[src/rtl/fir1_decim2_if.sv]
// Sample stream bundle for fir1_decim2.
//   in_valid  : in_data is taken on a rising clk edge while high
//   in_data   : 14-bit signed input sample
//   out_valid : one-cycle strobe marking a new out_data
//   out_data  : 14-bit signed decimated sample, held between strobes
// master = sample source / result sink, slave = the filter.
interface fir1_decim2_if;
   logic               in_valid;
   logic signed [13:0] in_data;
   logic               out_valid;
   logic signed [13:0] out_data;

   modport master (output in_valid, output in_data, input out_valid, input out_data);
   modport slave  (input in_valid, input in_data, output out_valid, output out_data);
endinterface

[src/rtl/fir1_decim2.sv]
// Half-band decimate-by-2 FIR, 23 taps, receive direction.
// Produces one rounded, saturated 14-bit output for every two accepted
// input samples. Streaming, no backpressure, fixed latency of 3 cycles
// from the triggering sample to out_valid.
//   clk   : sample-processing clock
//   reset : asynchronous, active-high
//   io    : fir1_decim2_if.slave (in_valid/in_data in, out_valid/out_data out)
module fir1_decim2 (
   input  logic               clk,
   input  logic               reset,
   fir1_decim2_if.slave       io
);

   // Non-zero taps of the symmetric response; h[k] == h[22-k].
   localparam logic signed [31:0] H0  = -32'sd12;
   localparam logic signed [31:0] H2  =  32'sd84;
   localparam logic signed [31:0] H4  = -32'sd337;
   localparam logic signed [31:0] H6  =  32'sd1008;
   localparam logic signed [31:0] H8  = -32'sd2693;
   localparam logic signed [31:0] H10 =  32'sd10142;
   localparam logic signed [31:0] H11 =  32'sd16384;

   logic [22:0][13:0]  x_q;        // x_q[0] is the newest sample
   logic               phase_q;
   logic               accept;

   logic               v0_q, v1_q, v2_q;
   logic signed [14:0] p0_q, p2_q, p4_q, p6_q, p8_q, p10_q;
   logic signed [13:0] c_q;
   logic signed [31:0] acc_q;
   logic signed [31:0] mac;
   logic signed [16:0] r;
   logic signed [13:0] sat;

   logic               out_valid_q;
   logic signed [13:0] out_data_q;

   assign accept = io.in_valid;

   always_comb begin
      mac = 32'(p0_q) * H0 + 32'(p2_q) * H2 + 32'(p4_q) * H4
          + 32'(p6_q) * H6 + 32'(p8_q) * H8 + 32'(p10_q) * H10
          + 32'(c_q) * H11;
   end

   // Round half up, then clamp to the 14-bit output range.
   always_comb begin
      r = 17'((acc_q + 32'sd16384) >>> 15);
      if (r > 17'sd8191)
         sat = 14'sd8191;
      else if (r < -17'sd8192)
         sat = -14'sd8192;
      else
         sat = r[13:0];
   end

   always_ff @(posedge clk or posedge reset) begin
      if (reset) begin
         x_q         <= '0;
         phase_q     <= 1'b0;
         v0_q        <= 1'b0;
         v1_q        <= 1'b0;
         v2_q        <= 1'b0;
         p0_q        <= '0;
         p2_q        <= '0;
         p4_q        <= '0;
         p6_q        <= '0;
         p8_q        <= '0;
         p10_q       <= '0;
         c_q         <= '0;
         acc_q       <= '0;
         out_valid_q <= 1'b0;
         out_data_q  <= '0;
      end else begin
         // The sample that arrives with phase=1 completes a pair and
         // launches a computation on the line after it has shifted in.
         v0_q <= accept & phase_q;
         if (accept) begin
            x_q     <= {x_q[21:0], io.in_data};
            phase_q <= ~phase_q;
         end

         v1_q <= v0_q;
         if (v0_q) begin
            p0_q  <= {x_q[0][13],  x_q[0]}  + {x_q[22][13], x_q[22]};
            p2_q  <= {x_q[2][13],  x_q[2]}  + {x_q[20][13], x_q[20]};
            p4_q  <= {x_q[4][13],  x_q[4]}  + {x_q[18][13], x_q[18]};
            p6_q  <= {x_q[6][13],  x_q[6]}  + {x_q[16][13], x_q[16]};
            p8_q  <= {x_q[8][13],  x_q[8]}  + {x_q[14][13], x_q[14]};
            p10_q <= {x_q[10][13], x_q[10]} + {x_q[12][13], x_q[12]};
            c_q   <= x_q[11];
         end

         v2_q <= v1_q;
         if (v1_q)
            acc_q <= mac;

         out_valid_q <= v2_q;
         if (v2_q)
            out_data_q <= sat;
      end
   end

   assign io.out_valid = out_valid_q;
   assign io.out_data  = out_data_q;

endmodule

[src/flat_wrapper.sv]
// flat-port wrapper written by rule: the top's interface ports become plain ports
module fir1_decim2_flat 
  (clk, reset, io_in_valid, io_in_data, io_out_valid, io_out_data);
  fir1_decim2_if io_i ();
  input  logic clk;
  input  logic reset;
  input wire logic [$bits(io_i.in_valid)-1:0] io_in_valid;
  input wire logic [$bits(io_i.in_data)-1:0] io_in_data;
  output wire logic [$bits(io_i.out_valid)-1:0] io_out_valid;
  output wire logic [$bits(io_i.out_data)-1:0] io_out_data;
  assign io_i.in_valid = io_in_valid;
  assign io_i.in_data = io_in_data;
  assign io_out_valid = io_i.out_valid;
  assign io_out_data = io_i.out_data;
  fir1_decim2 u_core (.clk(clk), .reset(reset), .io(io_i));
endmodule
[config.mk]
export PLATFORM = ihp-sg13g2
export DESIGN_NAME = fir1_decim2_flat
export DESIGN_NICKNAME = d
export VERILOG_FILES = /design/src/rtl/fir1_decim2_if.sv /design/src/rtl/fir1_decim2.sv /design/src/flat_wrapper.sv
export SDC_FILE = /design/constraint.sdc
export NUM_CORES = 2
export LEC_CHECK = 0
export BUFFER_PORTS_ARGS = -buffer_cell sg13g2_buf_2
export CORE_MARGIN = 25
export CORE_UTILIZATION = 65
export DETAILED_ROUTE_END_ITERATION = 7
export PLACE_DENSITY = 0.82
export SLEW_MARGIN = 20
export SYNTH_ARGS = -nofsm -noshare
export SYNTH_HDL_FRONTEND = slang
export SYNTH_SLANG_ARGS = --single-unit
[constraint.sdc]
create_clock -name clk -period 25 [get_ports clk]
set_input_delay 2.5 -clock clk [delete_from_list [all_inputs] [get_ports clk]]
set_output_delay 2.5 -clock clk [all_outputs]
set_load 0.005 [all_outputs]
## Word level (Yosys, flattened, before mapping)

Index checks and enable logic that the tools add are counted.

| word-level totals | value |
|---|---|
| logic and storage cells | 62 |
| output and inout bits | 15 |
| register bits | 477 |
| input port bits | 17 |

| cells by class | value |
|---|---|
| muxes and demuxes | 2 |
| $add $sub $neg | 13 |
| bitwise operators | 2 |
| order comparisons | 2 |
| multiply operators | 6 |

Operator list:

| operator | count |
|---|---|
| 32-bit adder | 5 |
| 14-bit by 14-bit adder with 15-bit output | 6 |
| 32-bit by 16-bit adder with 32-bit output (second input constant) | 1 |
| 32-bit by 28-bit adder with 32-bit output | 1 |
| 15-bit by 14-bit multiplier with 29-bit output (second input constant) | 1 |
| 15-bit by 13-bit multiplier with 28-bit output (second input constant) | 1 |
| 14-bit 2-to-1 mux | 2 |
| 15-bit by 10-bit multiplier with 25-bit output (second input constant) | 1 |
| 15-bit by 7-bit multiplier with 22-bit output (second input constant) | 1 |
| 15-bit by 6-bit multiplier with 21-bit output (second input constant) | 1 |
| 15-bit by 3-bit multiplier with 18-bit output (second input constant) | 1 |
| 17-bit by 14-bit greater-than comparator with 1-bit output (second input constant) | 1 |
| 17-bit by 14-bit < comparator with 1-bit output (second input constant) | 1 |
| 1-bit bitwise AND | 1 |
| 1-bit NOT | 1 |

## Logic depth before layout (Yosys ltp)

| logic depth | value |
|---|---|
| depth in word-level cells | 7 |
| gate-level depth with buffers | 49 |
| depth with buffers taken out | 36 |

## Least setup slack after synthesis

OpenSTA, ideal clock, no wires.

| timing | value |
|---|---|
| path kind | reg2reg |
| start point | register u_core.p4_q[5] |
| end point | register u_core.acc_q[29] |
| setup time | 0.122 ns |
| data required time | 24.878 ns |
| period minus slack after synthesis | 5.099 ns |
| path buffers | 8 |
| slack | 19.901 ns |
| data arrival time | 4.978 ns |
| stages on the path, launching flop included | 45 |
| cells stage by stage | dfrbpq_1 -> buf_16 -> xor2_1 -> xnor2_1 -> buf_1 -> xor2_1 -> buf_2 -> mux2_1 -> o21ai_1 -> and4_1 -> or3_1 -> buf_1 -> a21oi_1 -> o21ai_1 -> nand4_1 -> buf_2 -> a221oi_1 -> a21o_1 -> (+9 left out) -> xnor2_1 -> xnor2_1 -> nor2_1 -> a21oi_2 -> o21ai_1 -> a21o_1 -> a21oi_1 -> o21ai_1 -> o21ai_1 -> buf_4 -> o21ai_1 -> a221oi_1 -> buf_4 -> o21ai_1 -> a22oi_1 -> nor2_2 -> xnor2_1 -> mux2_1 |

| between the ends | value |
|---|---|
| longest elaborated chain between the ends | 6 |

Ends and longest elaborated chain:

| element | line | source |
|---|---|---|
| start, declared | fir1_decim2.sv:28 | `logic signed [14:0] p0_q, p2_q, p4_q, p6_q, p8_q, p10_q;` |
| start signal, assigned | fir1_decim2.sv:87 | `p4_q <= {x_q[4][13], x_q[4]} + {x_q[18][13], x_q[18]};` |
| 15-bit by 10-bit multiplier with 25-bit output | fir1_decim2.sv:41 | `mac = 32'(p0_q) * H0 + 32'(p2_q) * H2 + 32'(p4_q) * H4` |
| 32-bit adder | fir1_decim2.sv:41 |  |
| 32-bit adder (3 in a row) | fir1_decim2.sv:42 | `+ 32'(p6_q) * H6 + 32'(p8_q) * H8 + 32'(p10_q) * H10` |
| 32-bit by 28-bit adder with 32-bit output | fir1_decim2.sv:43 | `+ 32'(c_q) * H11;` |
| end signal, assigned | fir1_decim2.sv:96 | `acc_q <= mac;` |
| end, declared | fir1_decim2.sv:30 | `logic signed [31:0] acc_q;` |

No other way between the ends.
A chain may end at the register's enable or synchronous reset.

## Worst setup path in the final report

| timing | value |
|---|---|
| start point | register u_core.p10_q[6] |
| end point | register u_core.acc_q[29] |

| between the ends | value |
|---|---|
| longest elaborated chain between the ends | 3 |

Ends and longest elaborated chain:

| element | line | source |
|---|---|---|
| start, declared | fir1_decim2.sv:28 |  |
| start signal, assigned | fir1_decim2.sv:90 | `p10_q <= {x_q[10][13], x_q[10]} + {x_q[12][13], x_q[12]};` |
| 15-bit by 14-bit multiplier with 29-bit output | fir1_decim2.sv:42 |  |
| 32-bit adder | fir1_decim2.sv:42 |  |
| 32-bit by 28-bit adder with 32-bit output | fir1_decim2.sv:43 |  |

No other way between the ends.

==> reports/results.ini <==
[yosys]
ys.flop_type=dfrbpq_1
synth_cell_type_count=39
syn_nets=7634
ys_seq_area_frac=0.2348
synth_top_area_share=0.2348
synth_top_cell_by_area=dfrbpq_1
yosys_warnings=1
ys_seq_elements=461
syn_avg_cell_area_um2=12.63
syn_inst=7617
netlist_area_um2=96190
ys_top_cells_by_area=dfrbpq_1 23%, xnor2_1 12%, mux2_1 8.0%, o21ai_1 7.1%, buf_1 6.1%

[global_route]
grt_pass1_wl_mm=304.5
metal3_usage=0.1954
grt_overflow=0
use_metal2=0.3212
antenna_found_initial=0
grt_max_degree=17
grt_pass1_vias=46705
grt-busiest-layer=Metal2
grtUsagemetal4=0.01218
track_usage=0.1289

[timing]
setup_ws_ns=18.09
relSlewSlack=0.7656
period_share=0.2765
tns_ns=0
finalHoldViolCount=0
fmax_mhz=144.7
post-route-min-period_ns=6.912
drv_fanout=1
max_slew.worst_pin.slew_ns=0.5877
drv_slew=0
rsz0062_at_grt=false
clock-skew-final_ns=0.02427
setup_viol=0

[critical_path]
start_kind=flop
cp_common_cell=xnor2_1
path_class=flop to flop
cp-end-kind=flop
cp_top_family=compound AO/OA/AOI/OAI gates
crit_path_max_incr_delay_ns=0.30
critPathMaxFanout=8
slowest_stage=nand4_1
crit_arrival_ns=7.11
required_ns=25.20
cp.buffers_inverters=6

[detailed_routing]
drt-initial-drc-count=4304
vias_per_cell=7.014
wl_metal2_mm=95.16
via_count=50313
wl_metal3_mm=82.58
wl_per_cell_um=27.23
first_pass_iters=5
ant_nets=0
drc=0
wl_metal4_mm=17.15
routed_wl_mm=195.3

[final_layout]
multi_input_area_um2=62370
most-common-layout-cells=814 x xnor2_1, 753 x o21ai_1, 661 x nand2_1, 610 x nor2_1, 559 x a21oi_1
fillers=7409
drive_above_1_share=0.01966
diodes=0
seq_area_um2=22580
mostFrequentLayoutCell=xnor2_1
syn2layout_area_growth_pct=-1.847
final_nets=7185

[clock_network]
cts_sinks=461
cts_root_buf=buf_16
cts_hold_buf=0
clock_latency_ns=0.34
cts_setup_buffers=0
htree_levels=4
ctsResizeCount=0
path_clk_slew_ns=0.03
cts_buffer_depth=3
cts_tree=built
cts-buffers-inserted=75

[run]
maxCapViolations=0

[die]
rows=101
core_um2=146600
io_pins=32
die_y_um=434.7
die_x_um=434.7
taps=0
die-area_um2=189000
start_util=0.6561

[placement]
gp_routability_congestion=0.5439
port_buffers=31
dpl_worst_slack_ns=18.30
dp_hpwl_mm=155.2

[status]
failed_checks=fanout limit
outcome=finished with violations

[hold_path]
hold_path_class=flop to flop

-- worst paths after layout --
| path | startpoint | endpoint | slack, ns | cells past startpoint |
|---|---|---|---|---|
| setup / recovery | u_core.p10_q[6] | u_core.acc_q[29] | 18.09 | 40 |
| hold / removal | u_core.phase_q | u_core.phase_q | 0.27 | 1 |
| setup reg to reg | u_core.p10_q[6] | u_core.acc_q[29] | 18.09 | 40 |
| hold reg to reg | u_core.phase_q | u_core.phase_q | 0.27 | 1 |
| max in group asynchronous | reset | u_core.p4_q[14] | 20.50 | 10 |
| min in group asynchronous | reset | u_core.x_q[252] | 2.60 | 2 |
-- registers in the layout, summed over array words and instances (netlist names) --
register	cells
u_core.p6_q	15
u_core.v2_q	1
u_core.p10_q	15
u_core.p8_q	15
u_core.x_q	322
u_core.p4_q	15
u_core.p0_q	15
u_core.phase_q	1
u_core.io.out_valid	1
u_core.p2_q	15
u_core.io.out_data	14
u_core.acc_q	16
u_core.v1_q	1
u_core.v0_q	1
u_core.c_q	14
-- final cells by class --
cell class                      count  area share
Inverter                          272     0.01578
Timing Repair Buffer              581     0.04526
Clock buffer                       82     0.03916
Multi-Input combinational cell   5777      0.6606
Sequential cell                   461      0.2392
-- per-stage QoR --
stage | area, um^2 | util | instances | hold slack [ns]
6_report | 94420 | 0.6440 | 7173 | 0.2672
5_1_grt | 94420 | 0.6440 | 7173 | 0.2839
2_1_floorplan | 96190 | - | 7617 | 0.1911
3_5_place_dp | 90720 | 0.6188 | 7091 | 0.2615
3_3_place_gp | 90720 | 0.6188 | 7091 | 0.2580
4_1_cts | 94420 | 0.6440 | 7173 | 0.2708
-- Yosys cell counts, types with 39 or more instances --
library cell	n
nand2b_1	190
nor3_1	125
mux2_1	422
buf_1	806
and3_1	44
buf_8	45
a221oi_1	141
nand4_1	55
nand3b_1	48
a21o_1	198
xor2_1	240
a22oi_1	152
buf_4	80
nor2_1	610
o21ai_1	753
nor4_1	39
inv_1	267
nor2b_1	158
and2_1	154
or2_1	117
dfrbpq_1	461
buf_2	173
nand3_1	207
a21oi_1	559
nand2_1	661
xnor2_1	814
-- per-layer routing --
layer | part of all wire | up-vias
Metal1 | - | 24627
Metal2 | 0.49 | 23042
Metal3 | 0.42 | 2582
Metal4 | 0.088 | 62
Metal5 | 0.0023 | -
-- logic make-up (layout without fill, tap and decap cells) --
group	count (synthesis)	in the layout	synth area share
and+or+nand+nor	2489	2489	0.2201
AOI/OAI and AO/OA	1812	1812	0.1897
DFF	461	461	0.2348
muxes	422	422	0.07960
xor gates and xnor gates	1054	1054	0.1591
buffers and inverters	1379	935	0.1168
Power is not shown: default switching activity piles up to over one toggle a cycle in this logic, so the estimate is an artifact.
